===== src/rtl/rv32f_seq_ctrl.sv =====
// Sequencing controller for an RV32F floating-point unit: issues one op at a time,
// times fixed-latency execution, arbitrates the RAM port for FLW/FSW and pulses writeback.
module rv32f_seq_ctrl (
    input  logic        iCLK,
    input  logic        iRST,
    input  logic [31:0] iIR,
    input  logic        iISSUE_VALID,
    output logic        oISSUE_READY,
    input  logic        iFLUSH,
    output logic [31:0] oIR,
    output logic [4:0]  oRD,
    output logic        oFPU_EN,
    output logic        oMEM_REQ,
    input  logic        iMEM_GNT,
    output logic        oWB_FP,
    output logic        oWB_INT,
    output logic        oILLEGAL,
    output logic        oBUSY
);

    localparam logic [2:0] S_IDLE     = 3'd0;
    localparam logic [2:0] S_EXEC     = 3'd1;
    localparam logic [2:0] S_MEM_REQ  = 3'd2;
    localparam logic [2:0] S_MEM_DATA = 3'd3;
    localparam logic [2:0] S_WB       = 3'd4;

    localparam logic [6:0] OPC_FMADD  = 7'b1000011;
    localparam logic [6:0] OPC_FMSUB  = 7'b1000111;
    localparam logic [6:0] OPC_FNMSUB = 7'b1001011;
    localparam logic [6:0] OPC_FNMADD = 7'b1001111;
    localparam logic [6:0] OPC_OP_FP  = 7'b1010011;
    localparam logic [6:0] OPC_FLW    = 7'b0000111;
    localparam logic [6:0] OPC_FSW    = 7'b0100111;

    logic [2:0]  r_state;
    logic [3:0]  r_cnt;
    logic [31:0] r_ir;
    logic        r_wb_int;
    logic        r_is_store;
    logic        r_illegal;

    logic [2:0]  w_state_next;
    logic [3:0]  w_cnt_next;
    logic [6:0]  w_opcode;
    logic [6:0]  w_funct7;
    logic [3:0]  w_lat_m1;
    logic        w_is_exec;
    logic        w_is_mem;
    logic        w_is_store;
    logic        w_is_int;
    logic        w_illegal;
    logic        w_accept;

    assign w_opcode = iIR[6:0];
    assign w_funct7 = iIR[31:25];

    // Decode of the offered instruction; only consulted on the accept edge.
    always_comb begin
        w_lat_m1   = 4'd0;
        w_is_exec  = 1'b0;
        w_is_mem   = 1'b0;
        w_is_store = 1'b0;
        w_is_int   = 1'b0;
        case (w_opcode)
            OPC_FMADD, OPC_FMSUB, OPC_FNMSUB, OPC_FNMADD: begin
                w_is_exec = 1'b1;
                w_lat_m1  = 4'd3;
            end
            OPC_OP_FP: begin
                case (w_funct7)
                    7'b0000000, 7'b0000100, 7'b0001000: begin
                        w_is_exec = 1'b1;
                        w_lat_m1  = 4'd2;
                    end
                    7'b0001100, 7'b0101100: begin
                        w_is_exec = 1'b1;
                        w_lat_m1  = 4'd11;
                    end
                    7'b0010000, 7'b0010100, 7'b1101000, 7'b1111000: begin
                        w_is_exec = 1'b1;
                        w_lat_m1  = 4'd0;
                    end
                    // Compares, FCVT.W and FMV.X/FCLASS produce integer results.
                    7'b1010000, 7'b1100000, 7'b1110000: begin
                        w_is_exec = 1'b1;
                        w_lat_m1  = 4'd0;
                        w_is_int  = 1'b1;
                    end
                    default: w_is_exec = 1'b0;
                endcase
            end
            OPC_FLW: w_is_mem = 1'b1;
            OPC_FSW: begin
                w_is_mem   = 1'b1;
                w_is_store = 1'b1;
            end
            default: w_is_exec = 1'b0;
        endcase
    end

    assign w_illegal = !w_is_exec && !w_is_mem;
    assign w_accept  = iISSUE_VALID && oISSUE_READY && !iFLUSH;

    always_comb begin
        w_state_next = r_state;
        w_cnt_next   = r_cnt;
        if (iFLUSH) begin
            w_state_next = S_IDLE;
            w_cnt_next   = 4'd0;
        end else begin
            case (r_state)
                S_IDLE: begin
                    if (w_accept && w_is_exec) begin
                        w_state_next = S_EXEC;
                        w_cnt_next   = w_lat_m1;
                    end else if (w_accept && w_is_mem) begin
                        w_state_next = S_MEM_REQ;
                    end
                end
                S_EXEC: begin
                    if (r_cnt == 4'd0) begin
                        w_state_next = S_WB;
                    end else begin
                        w_cnt_next = r_cnt - 4'd1;
                    end
                end
                S_MEM_REQ: begin
                    if (iMEM_GNT) begin
                        w_state_next = r_is_store ? S_IDLE : S_MEM_DATA;
                    end
                end
                S_MEM_DATA: w_state_next = S_WB;
                S_WB:       w_state_next = S_IDLE;
                default: begin
                    w_state_next = S_IDLE;
                    w_cnt_next   = 4'd0;
                end
            endcase
        end
    end

    always_ff @(posedge iCLK or posedge iRST) begin
        if (iRST) begin
            r_state    <= S_IDLE;
            r_cnt      <= 4'd0;
            r_ir       <= 32'd0;
            r_wb_int   <= 1'b0;
            r_is_store <= 1'b0;
            r_illegal  <= 1'b0;
        end else begin
            r_state   <= w_state_next;
            r_cnt     <= w_cnt_next;
            r_illegal <= w_accept && w_illegal;
            if (w_accept) begin
                r_ir       <= iIR;
                r_wb_int   <= w_is_int;
                r_is_store <= w_is_store;
            end
        end
    end

    // Ready is gated by reset directly so it drops the instant reset rises.
    assign oISSUE_READY = (r_state == S_IDLE) && !iRST;
    assign oIR          = r_ir;
    assign oRD          = r_ir[11:7];
    assign oFPU_EN      = (r_state == S_EXEC);
    assign oMEM_REQ     = (r_state == S_MEM_REQ);
    assign oWB_FP       = (r_state == S_WB) && !r_wb_int;
    assign oWB_INT      = (r_state == S_WB) && r_wb_int;
    assign oILLEGAL     = r_illegal;
    assign oBUSY        = (r_state != S_IDLE);

endmodule


===== config.mk =====
export PLATFORM = asap7
export DESIGN_NAME = rv32f_seq_ctrl
export DESIGN_NICKNAME = d
export VERILOG_FILES = /design/src/rtl/rv32f_seq_ctrl.sv
export SDC_FILE = /design/constraint.sdc
export NUM_CORES = 1
export LEC_CHECK = 0
export ABC_CLOCK_PERIOD_IN_PS = 265
export BUFFER_PORTS_ARGS = -buffer_cell BUFx2_ASAP7_75t_R
export CAP_MARGIN = 20
export CORE_ASPECT_RATIO = 2
export CORE_MARGIN = 1
export CORE_UTILIZATION = 48
export CORNER = BC
export CTS_CLUSTER_DIAMETER = 25
export DETAILED_ROUTE_END_ITERATION = 7
export GPL_TIMING_DRIVEN = 0
export PLACE_DENSITY = 0.78
export SKIP_CTS_REPAIR_TIMING = 1
export SYNTH_ARGS = -nofsm -noshare
export SYNTH_HDL_FRONTEND = slang
export SYNTH_SLANG_ARGS = --single-unit

===== constraint.sdc =====
# times in ps, capacitances in fF
create_clock -name iCLK -period 265 [get_ports iCLK]
set_input_delay 26.5 -clock iCLK [delete_from_list [all_inputs] [get_ports iCLK]]
set_output_delay 26.5 -clock iCLK [all_outputs]
set_load 5 [all_outputs]

==> reports/qor.yml, run 1 <==
outcome: "complete, no violations"
clkTransAtPathRegs_ps: 19
routedWlPerCell_um: 1.48
via_per_inst: 5.64
routabilityCongestion: 0.528
p_per_area_nw_per_um2: 14700
nets: 431
wl_m4_um: 74
grt_pass1_wl_um: 1210
hold_class: "primary input to register"
tritoncts: "done"
cts_made_buffers: 5
fmax_mhz: 4390
final_max_slew_viol_count: 0
vias: 2724
fin_util_pct: 64.8
worstReg2RegStart: "r_state[1]"
die_height_um: 14.0
insertion_delay_ps: 42
p_leak_nw: 24.0
synth_seq_cells: 42
p_clk_share_pct: 20.2
skew_ps: 2.01
antenna-diode-count: 0
critPathKind: "register to register"
n_fill_cell: 409
multi_input_area_um2: 14.7
worstSetupStartpointType: "register"
min_from: "iIR[0]"
synth_warnings: 1
final-setup-viol-count: 0
worstReg2RegEnd: "r_cnt[3]"
cpMostUsedCell: "AND4x1"
rr_worst_depth: 7
cp_cell_sequence: "AND3x4 > AND4x1 > AND4x1 > AND3x1 > BUFx6f > OA21x2 > AO32x2"
internal_power_w: 0.000419
slowest_stage: "DFFASRHQNx1"
drt_iter0_drc: 29
required_ps: 295
min_period_ps: 228
netlist_instances: 262
wl_m3_um: 330
combPwrFrac_pct: 40.6
wl_m2_um: 278
cp_max_fo: 9
syn2layout_area_growth_pct: 32.6
clockBufferDepth: 2
grt_max_degree: 45
rsz0062_at_grt: "no"
boundaryPins: 81
rows: 44
finalWirelength_um: 714
htreeDepth: 2
worstMarginPinSlew_ps: 135
antenna_left: 0
rrSetupSlack_ps: 37
slew_headroom_pct: 57.7
netlist_area_um2: 34.5
grt-ovfl-total: 0
syn_avg_cell_area_um2: 0.132
hold_path_end: "oIR[0]"
drc: 0
peakVddDrop_mv: 3.22
first_pass_iters: 3
hold_depth: 2
net-switching-power_w: 0.000254
synth-seq-area-share_pct: 46.2
initial_core_util_pct: 48.8
endpoint_kind: "register"
min_period_over_period_pct: 85.9
final-seq-area_um2: 15.9
power_frac_seq_pct: 39.2
core-area_um2: 70.6
dp_hpwl_um: 565
grt_pass1_vias: 2750
die_area_um2: 112
yosysUniqueCellTypes: 27
finalSetupTns_ps: 0
portBuffers: 79
die_w_um: 7.99
cp_slowest_stage_delay_ps: 60
switching_share_pct: 37.8
cts.sinks: 42
grt_usage_pct: 8.30
maxCapViolations: 0
cts_root_buf: "BUFx4"
highest_layer: "M5"
arrival_ps: 257
drive_above_1_share_pct: 45.3
hold_viol: 0
cell usage after synthesis:
cell type / instances / share of area, %
NAND3x1: 2 / 0.93
OA21x2: 37 / 11
AOI211x1: 1 / 0.51
AO32x2: 1 / 0.38
AO221x1: 2 / 0.85
AND2x2: 4 / 1.0
DFFASRHQNx1: 42 / 46
OR3x1: 3 / 0.76
AND4x1: 6 / 1.8
AO32x1: 3 / 1.0
AO21x1: 11 / 2.8
OR4x1: 4 / 1.2
BUFx4f: 1 / 0.34
XNOR2x2: 1 / 0.47
OAI21x1: 4 / 1.4
OA211x2: 3 / 1.0
BUFx2: 14 / 3.0
INVx1: 54 / 6.9
AND3x1: 8 / 2.0
AND3x4: 1 / 0.59
TIEHIx1: 1 / 0.13
OR2x2: 22 / 5.6
NAND2x1: 17 / 4.3
BUFx6f: 2 / 0.85
AND5x1: 5 / 1.7
NOR2x1: 11 / 2.8
AOI21x1: 2 / 0.68
sequential cells by signal, indices dropped and copies added (netlist names):
register    cells
r_is_store      1
oIR            32
oILLEGAL        1
r_cnt           4
r_state         3
r_wb_int        1
cells by family after synthesis:
| kind of cell | share of synthesized area (%) |
|---|---|
| other | 0.127 |
| and+or+nand+nor | 22.7 |
| xor gates and xnor gates | 0.465 |
| DFF | 46.2 |
| AOI/OAI and AO/OA | 19.5 |
| buffers and inverters | 11.0 |
power groups by stage:
stage / registers (W) / clock network [W] / logic, W
2_1_floorplan: 0.000268 / 0 / 0.000195
4_1_cts: 0.000265 / 0.000138 / 0.000273
5_1_grt: 0.000265 / 0.000143 / 0.000285
6_report: 0.000264 / 0.000136 / 0.000273
3_3_place_gp: 0.000270 / 0 / 0.000270
3_5_place_dp: 0.000270 / 0 / 0.000272
metal layers:
layer  track usage, %  up-vias
M2               17.8     1468
M4               3.42       31
M3               16.0      161
M5               3.53        0
M7                  0        -
M1                  -     1064
M6                  0        0
critical path, delay by kind of cell (launching register included):
kind                   cells  cell delay [ps]
and+or+nand+nor            4              100
DFF                        1               60
AOI/OAI and AO/OA          2               36
buffers and inverters      1               16
worst max path at each step:
| stage | startpoint | to | slack, ps |
|---|---|---|---|
| 6_report | r_state[1] | r_cnt[3] | 37 |
| 5_1_grt | r_state[1] | r_cnt[3] | 32 |
| 4_1_cts | r_state[1] | r_cnt[3] | 39 |
| 3_5_place_dp | iRST | r_cnt[3] | 12 |
| 3_3_place_gp | iRST | r_cnt[3] | 13 |
| 2_1_floorplan | iRST | r_cnt[3] | 45 |
area by class of cell:
type                       count  share of cell area, %
inverter                      54                   5.20
clock buffer                   6                   1.28
sequential                    42                   34.8
clock inverter                 2                  0.351
tie                           42                   4.02
buffer                        17                   3.13
tap                           88                   5.61
timing repair buffer          84                   13.4
multi-input combinational    148                   32.2
stage by stage:
stage | cell area [um2] | power [W] | hold slack [ps] | cells | setup WS [ps]
global placement | 44.6 | 0.000540 | 39.4 | 470 | 12.6
global route | 45.7 | 0.000694 | 0.0501 | 483 | 32.0
floorplan | 36.3 | 0.000464 | 31.4 | 303 | 45.1
CTS | 45.3 | 0.000675 | -7.94 | 478 | 38.9
finish | 45.7 | 0.000673 | 1.05 | 483 | 37.4
detailed placement | 44.6 | 0.000542 | 39.7 | 470 | 11.7
placed cells by master (no fill, tap or decap), drive strengths merged, types with 2 or more instances in the layout:
cell,count
INV,56
NOR2,11
NAND2,17
AND4,6
AND5,5
AND2,4
DFFASRHQN,42
NAND3,2
AO32,4
TIEHI,42
OR4,4
AOI21,2
OA211,3
AND3,9
OA21,37
BUF,107
AO221,2
OAI21,4
AO21,11
OR2,22
OR3,3
Power figures use the tool's default switching activity.
==> run 2, diff against run 1 <==
--- a/config.mk
+++ b/config.mk
@@ -5,17 +5,18 @@
 export SDC_FILE = /design/constraint.sdc
 export NUM_CORES = 1
 export LEC_CHECK = 0
-export ABC_CLOCK_PERIOD_IN_PS = 265
+export ABC_CLOCK_PERIOD_IN_PS = 290
 export BUFFER_PORTS_ARGS = -buffer_cell BUFx2_ASAP7_75t_R
 export CAP_MARGIN = 20
 export CORE_ASPECT_RATIO = 2
 export CORE_MARGIN = 1
-export CORE_UTILIZATION = 48
+export CORE_UTILIZATION = 56
 export CORNER = BC
 export CTS_CLUSTER_DIAMETER = 25
+export CTS_CLUSTER_SIZE = 12
 export DETAILED_ROUTE_END_ITERATION = 7
 export GPL_TIMING_DRIVEN = 0
-export PLACE_DENSITY = 0.78
+export PLACE_DENSITY = 0.86
 export SKIP_CTS_REPAIR_TIMING = 1
 export SYNTH_ARGS = -nofsm -noshare
 export SYNTH_HDL_FRONTEND = slang
==> constraint.sdc (replaced) <==
# times in ps, capacitances in fF
create_clock -name iCLK -period 290 [get_ports iCLK]
set_input_delay 29 -clock iCLK [delete_from_list [all_inputs] [get_ports iCLK]]
set_output_delay 29 -clock iCLK [all_outputs]
set_load 5 [all_outputs]
==> reports/qor.yml, run 2 (synthesized netlist as in run 1, its figures left out) <==
drc: 0  # unchanged
worstMarginPinSlew_ps: 122  # was 135 ps
cts_made_buffers: 5  # unchanged
antenna-diode-count: 0  # unchanged
grt-ovfl-total: 0  # unchanged
cts_root_buf: "BUFx4"  # unchanged
htreeDepth: 2  # unchanged
grt_max_degree: 20  # was 45
critPathKind: "register to register"  # unchanged
endpoint_kind: "register"  # unchanged
finalWirelength_um: 727  # was 714 um
routedWlPerCell_um: 1.54  # was 1.48 um
outcome: "complete, no violations"  # unchanged
hold_class: "primary input to register"  # unchanged
boundaryPins: 81  # unchanged
maxCapViolations: 0  # unchanged
grt_usage_pct: 9.24  # was 8.30%
initial_core_util_pct: 57.9  # was 48.8%
antenna_left: 0  # unchanged
final_cell_mix: "BUFx2, INVx1, DFFASRHQNx1, TIEHIx1, OA21x2"  # unchanged
grt_pass1_vias: 2635  # was 2750
p_leak_nw: 24.0  # about the same
layout_commonest_cell: "BUFx2"  # unchanged
endpoint: "r_cnt[3]"  # unchanged
peakVddDrop_mv: 8.02  # was 3.22 mV
via_per_inst: 5.86  # was 5.64
wl_m2_um: 227  # was 278 um
largest_reg_flops: 32  # unchanged
cp_max_fo: 9  # unchanged
finalNonFillerCells: 473  # was 483
die_height_um: 13.1  # was 14.0 um
grt_pass1_wl_um: 1180  # was 1210 um
rrSetupSlack_ps: 63  # was 37 ps
min_period_ps: 227  # was 228 ps
arrival_ps: 258  # was 257 ps
worstReg2RegEnd: "r_cnt[3]"  # unchanged
clkTransAtPathRegs_ps: 17  # was 19 ps
dp_hpwl_um: 588  # was 565 um
routabilityCongestion: 0.547  # was 0.528
slew_headroom_pct: 61.7  # was 57.7%
p_per_area_nw_per_um2: 13500  # was 14700 nW/um2
cts.sinks: 42  # unchanged
rsz0062_at_grt: "no"  # unchanged
fmax_mhz: 4400  # was 4390 MHz
placed_cells: 464  # was 470
fin_util_pct: 76.4  # was 64.8%
rr_worst_depth: 7  # unchanged
timing.hold.ws_ps: 2.90  # was 1.05 ps
wl_m3_um: 385  # was 330 um
tritoncts: "done"  # unchanged
finalSetupTns_ps: 0  # unchanged
wl_m4_um: 74  # unchanged
min_period_over_period_pct: 78.3  # was 85.9%
final_max_slew_viol_count: 0  # unchanged
portBuffers: 79  # unchanged
final-setup-viol-count: 0  # unchanged
rows: 40  # was 44
worstReg2RegStart: "r_state[1]"  # unchanged
vias: 2774  # was 2724
first_pass_iters: 2  # was 3
insertion_delay_ps: 42  # about the same
nets: 429  # was 431
skew_ps: 1.83  # was 2.01 ps
core-area_um2: 59.5  # was 70.6 um2
syn2layout_area_growth_pct: 31.9  # was 32.6%
drt_iter0_drc: 50  # was 29
drive_above_1_share_pct: 44.8  # was 45.3%
worstSetupStartpointType: "register"  # unchanged
die_w_um: 7.55  # was 7.99 um
hold_viol: 0  # unchanged
die_area_um2: 98.8  # was 112 um2
clockBufferDepth: 2  # unchanged
crit_start: "r_state[1]"  # unchanged
required_ps: 320  # was 295 ps
-- run 2: final cells by class --
type                       count  area, um2
buffer                        17       1.43
clock buffer                   7      0.656
clock inverter                 1     0.0729
fill                         325       14.0
inverter                      54       2.36
multi-input combinational    148       14.7
sequential                    42       15.9
tap                           80       2.33
tie                           42       1.84
timing repair buffer          82       6.12
-- run 2: worst min-delay path by stage --
stage / slack [ps] / cells after the start / start / to
2_1_floorplan: 34 / 1 / iIR[0] / oIR[0]
3_3_place_gp: 41 / 2 / iFLUSH / r_cnt[1]
3_5_place_dp: 42 / 2 / iFLUSH / r_cnt[1]
4_1_cts: -5 / 2 / iFLUSH / r_cnt[1]
5_1_grt: 1 / 2 / iIR[2] / oIR[2]
6_report: 3 / 2 / iIR[2] / oIR[2]
-- run 2: layer usage --
| layer | vias up | part of all wire, % | GRT usage [%] |
|---|---|---|---|
| M1 | 1060 | - | - |
| M5 | 0 | 5.6 | 4.16 |
| M3 | 179 | 53 | 20.1 |
| M6 | 0 | 0 | 0 |
| M4 | 45 | 10 | 3.42 |
| M2 | 1490 | 31 | 17.4 |
| M7 | - | 0 | 0 |
-- run 2: worst max-delay path: stages (launching register included) --
cell and delay, ps:
DFFASRHQNx1 61, AND3x4 29, AND4x1 28, AND4x1 23
AND3x1 20, BUFx6f 15, OA21x2 16, AO32x2 20
-- run 2: power by group --
group / total [W] / internal [W] / switching, W
clock network: 0.000122 / 0.0000520 / 0.0000696
logic: 0.000250 / 0.000103 / 0.000147
registers: 0.000241 / 0.000230 / 0.0000115
-- run 2: per-stage QoR --
step                      area, um2  total power, W  setup WS, ps
after floorplan                36.3        0.000424          12.2
after global placement         44.4        0.000494         -27.3
after detailed placement       44.6        0.000497          42.9
after CTS                      45.4        0.000616          65.0
after global routing           45.4        0.000630          58.2
final                          45.4        0.000613          62.8
==> run 3, diff against run 2 <==
--- a/config.mk
+++ b/config.mk
@@ -5,18 +5,19 @@
 export SDC_FILE = /design/constraint.sdc
 export NUM_CORES = 1
 export LEC_CHECK = 0
-export ABC_CLOCK_PERIOD_IN_PS = 290
+export ABC_AREA = 1
+export ABC_CLOCK_PERIOD_IN_PS = 230
 export BUFFER_PORTS_ARGS = -buffer_cell BUFx2_ASAP7_75t_R
 export CAP_MARGIN = 20
 export CORE_ASPECT_RATIO = 2
 export CORE_MARGIN = 1
-export CORE_UTILIZATION = 56
+export CORE_UTILIZATION = 53
 export CORNER = BC
 export CTS_CLUSTER_DIAMETER = 25
 export CTS_CLUSTER_SIZE = 12
 export DETAILED_ROUTE_END_ITERATION = 7
 export GPL_TIMING_DRIVEN = 0
-export PLACE_DENSITY = 0.86
+export PLACE_DENSITY = 0.82
 export SKIP_CTS_REPAIR_TIMING = 1
 export SYNTH_ARGS = -nofsm -noshare
 export SYNTH_HDL_FRONTEND = slang
==> constraint.sdc (replaced) <==
# times in ps, capacitances in fF
create_clock -name iCLK -period 230 [get_ports iCLK]
set_input_delay 23 -clock iCLK [delete_from_list [all_inputs] [get_ports iCLK]]
set_output_delay 23 -clock iCLK [all_outputs]
set_load 5 [all_outputs]
==> reports/qor.yml, run 3 <==
fmax_mhz: 4470  # was 4400 MHz
via_per_inst: 5.64  # was 5.86
routedWlPerCell_um: 1.47  # was 1.54 um
grt-ovfl-total: 0  # unchanged
grt_pass1_vias: 2757  # was 2635
worstReg2RegEnd: "r_cnt[0]"  # was r_cnt[3]
portBuffers: 78  # was 79
critPathKind: "register to register"  # unchanged
final_cell_mix: "BUFx2, INVx1, DFFASRHQNx1, TIEHIx1, AO21x1"  # was BUFx2, INVx1, DFFASRHQNx1, TIEHIx1, OA21x2
outcome: "complete, no violations"  # unchanged
clockBufferDepth: 2  # unchanged
layout_commonest_cell: "BUFx2"  # unchanged
min_period_over_period_pct: 97.2  # was 78.3%
insertion_delay_ps: 43  # was 42 ps
async_flop_share_pct: 100  # unchanged
ys_top_cells_by_count: "INVx1, DFFASRHQNx1, AO21x1, AND3x1, NOR2x1"  # was INVx1, DFFASRHQNx1, OA21x2, OR2x2, NAND2x1
p_leak_nw: 22.1  # was 24.0 nW
die_height_um: 13.5  # was 13.1 um
final-setup-viol-count: 0  # unchanged
min_period_ps: 223  # was 227 ps
synth_top_area_share_pct: 45.5  # was 46.2%
finalWirelength_um: 751  # was 727 um
netlist_instances: 276  # was 262
skew_ps: 2.13  # was 1.83 ps
required_ps: 260  # was 320 ps
grt_pass1_wl_um: 1200  # was 1180 um
arrival_ps: 253  # was 258 ps
synth_top_cell_by_area: "DFFASRHQNx1"  # unchanged
initial_core_util_pct: 54.4  # was 57.9%
syn_avg_cell_area_um2: 0.127  # was 0.132 um2
clkTransAtPathRegs_ps: 19  # was 17 ps
synth_warnings: 1  # unchanged
worstSetupStartpointType: "register"  # unchanged
boundaryPins: 81  # unchanged
synth_ff_type: "DFFASRHQNx1"  # unchanged
grt_usage_pct: 8.84  # was 9.24%
fin_ws_ps: 6.51  # was 62.8 ps
antenna-diode-count: 0  # unchanged
die_area_um2: 104  # was 98.8 um2
rsz0062_at_grt: "no"  # unchanged
peakVddDrop_mv: 21.0  # was 8.02 mV
cp_slowest_stage_delay_ps: 53  # was 61 ps
finalNonFillerCells: 510  # was 473
dp_hpwl_um: 574  # was 588 um
grt_max_degree: 45  # was 20
yosysMostFrequentCell: "INVx1"  # unchanged
drive_above_1_share_pct: 33.3  # was 44.8%
nets: 462  # was 429
endpoint: "r_cnt[0]"  # was r_cnt[3]
slew_headroom_pct: 54.9  # was 61.7%
totalPowerFinal_w: 0.00142  # was 0.000613 W
drc: 0  # unchanged
hold_viol: 0  # unchanged
slowest_stage: "DFFASRHQNx1"  # unchanged
wl_m3_um: 377  # was 385 um
wl_m2_um: 264  # was 227 um
worstReg2RegStart: "r_state[0]"  # was r_state[1]
crit_start: "r_state[0]"  # was r_state[1]
rows: 42  # was 40
cts_root_buf: "BUFx4"  # unchanged
cts.sinks: 42  # unchanged
rr_worst_depth: 10  # was 7
netlist_area_um2: 35.0  # was 34.5 um2
hold_class: "primary input to register"  # unchanged
cp_max_fo: 10  # was 9
rrSetupSlack_ps: 7  # was 63 ps
timing.hold.ws_ps: 0.337  # was 2.90 ps
synth-seq-area-share_pct: 45.5  # was 46.2%
tritoncts: "done"  # unchanged
htreeDepth: 2  # unchanged
first_pass_iters: 3  # was 2
drt_iter0_drc: 39  # was 50
antenna_left: 0  # unchanged
dpl_worst_slack_ps: -14.1  # was 42.9 ps
p_per_area_nw_per_um2: 30000  # was 13500 nW/um2
vias: 2878  # was 2774
highest_layer: "M5"  # unchanged
cp_cell_sequence: "AND3x1 > BUFx6f > AND3x1 > BUFx6f > NAND2x2 > INVx2 > OAI21x1 > AOI21x1 > OAI21x1 > NAND2x1"  # was AND3x4 > AND4x1 > AND4x1 > AND3x1 > BUFx6f > OA21x2 > AO32x2
cts_made_buffers: 5  # unchanged
maxCapViolations: 0  # unchanged
placed_cells: 479  # was 464
yosysUniqueCellTypes: 26  # was 27
synth_seq_cells: 42  # unchanged
largest_reg_flops: 32  # unchanged
final_max_slew_viol_count: 0  # unchanged
wl_m4_um: 78  # was 74 um
ys_top_cells_by_area: "DFFASRHQNx1, AO21x1, AND3x1"  # was DFFASRHQNx1, OA21x2, INVx1
routabilityCongestion: 0.524  # was 0.547
die_w_um: 7.74  # was 7.55 um
worstMarginPinSlew_ps: 144  # was 122 ps
syn2layout_area_growth_pct: 35.7  # was 31.9%
core-area_um2: 64.3  # was 59.5 um2
endpoint_kind: "register"  # unchanged
run 3: cell count changes after synthesis, moves of 4 or more:
cell	before	now
AND2x2	4	8
AND3x1	8	36
AND4x1	6	2
AND5x1	5	1
AO21x1	11	40
AOI21x1	2	7
NAND2x1	17	13
NOR2x1	11	21
OA21x2	37	2
OAI21x1	4	13
OR2x2	22	0
run 3: stage by stage:
stage / TNS, ps / cell area [um2] / utilization [%]
2_1_floorplan: 0 / 36.8 / -
3_3_place_gp: -63.7 / 44.9 / 69.8
3_5_place_dp: -72.4 / 44.9 / 69.8
4_1_cts: 0 / 45.7 / 71.0
5_1_grt: 0 / 47.4 / 73.8
6_report: 0 / 47.4 / 73.8
run 3: cells by family after synthesis:
kind of cell / share of synthesized area [%]
simple gates: 24.0
other cells: 0.125
buf+inv: 11.5
flops: 45.5
compound gates: 18.8
run 3: worst max-delay path, delay by kind of cell (launching register included):
kind	cells	cell delay, ps
simple gates	4	66
buf+inv	3	43
compound gates	3	44
flops	1	53
run 3: worst min path at each step:
stage / end / cells after the start / slack, ps / startpoint
CTS: oIR[21] / 3 / -1 / iIR[21]
floorplan: r_state[1] / 2 / 34 / iMEM_GNT
finish: r_state[1] / 3 / 0.3 / iMEM_GNT
global placement: oIR[21] / 3 / 46 / iIR[21]
global route: r_state[1] / 3 / 0.1 / iMEM_GNT
detailed placement: oIR[21] / 3 / 47 / iIR[21]
run 3: cell type report:
class,instances,area [um2]
inverter,58,2.57
clock inverter,2,0.160
tie,42,1.84
clock buffer,6,0.583
multi-input combinational,156,15.0
buffer,19,1.53
timing repair buffer,101,7.42
sequential,42,15.9
tap,84,2.45
fill,341,16.9
run 3: metal layers:
| layer | up-vias | GRT usage (%) |
|---|---|---|
| M7 | - | 0 |
| M6 | 0 | 0 |
| M5 | 0 | 3.83 |
| M1 | 1129 | - |
| M2 | 1504 | 18.3 |
| M4 | 45 | 3.93 |
| M3 | 200 | 17.5 |
run 3: report_power, final:
group          internal [W]  total [W]  switching (W)
Clock             0.0000629   0.000157      0.0000939
Sequential         0.000404   0.000447      0.0000429
Combinational      0.000314   0.000821       0.000507
Total              0.000780    0.00142       0.000644
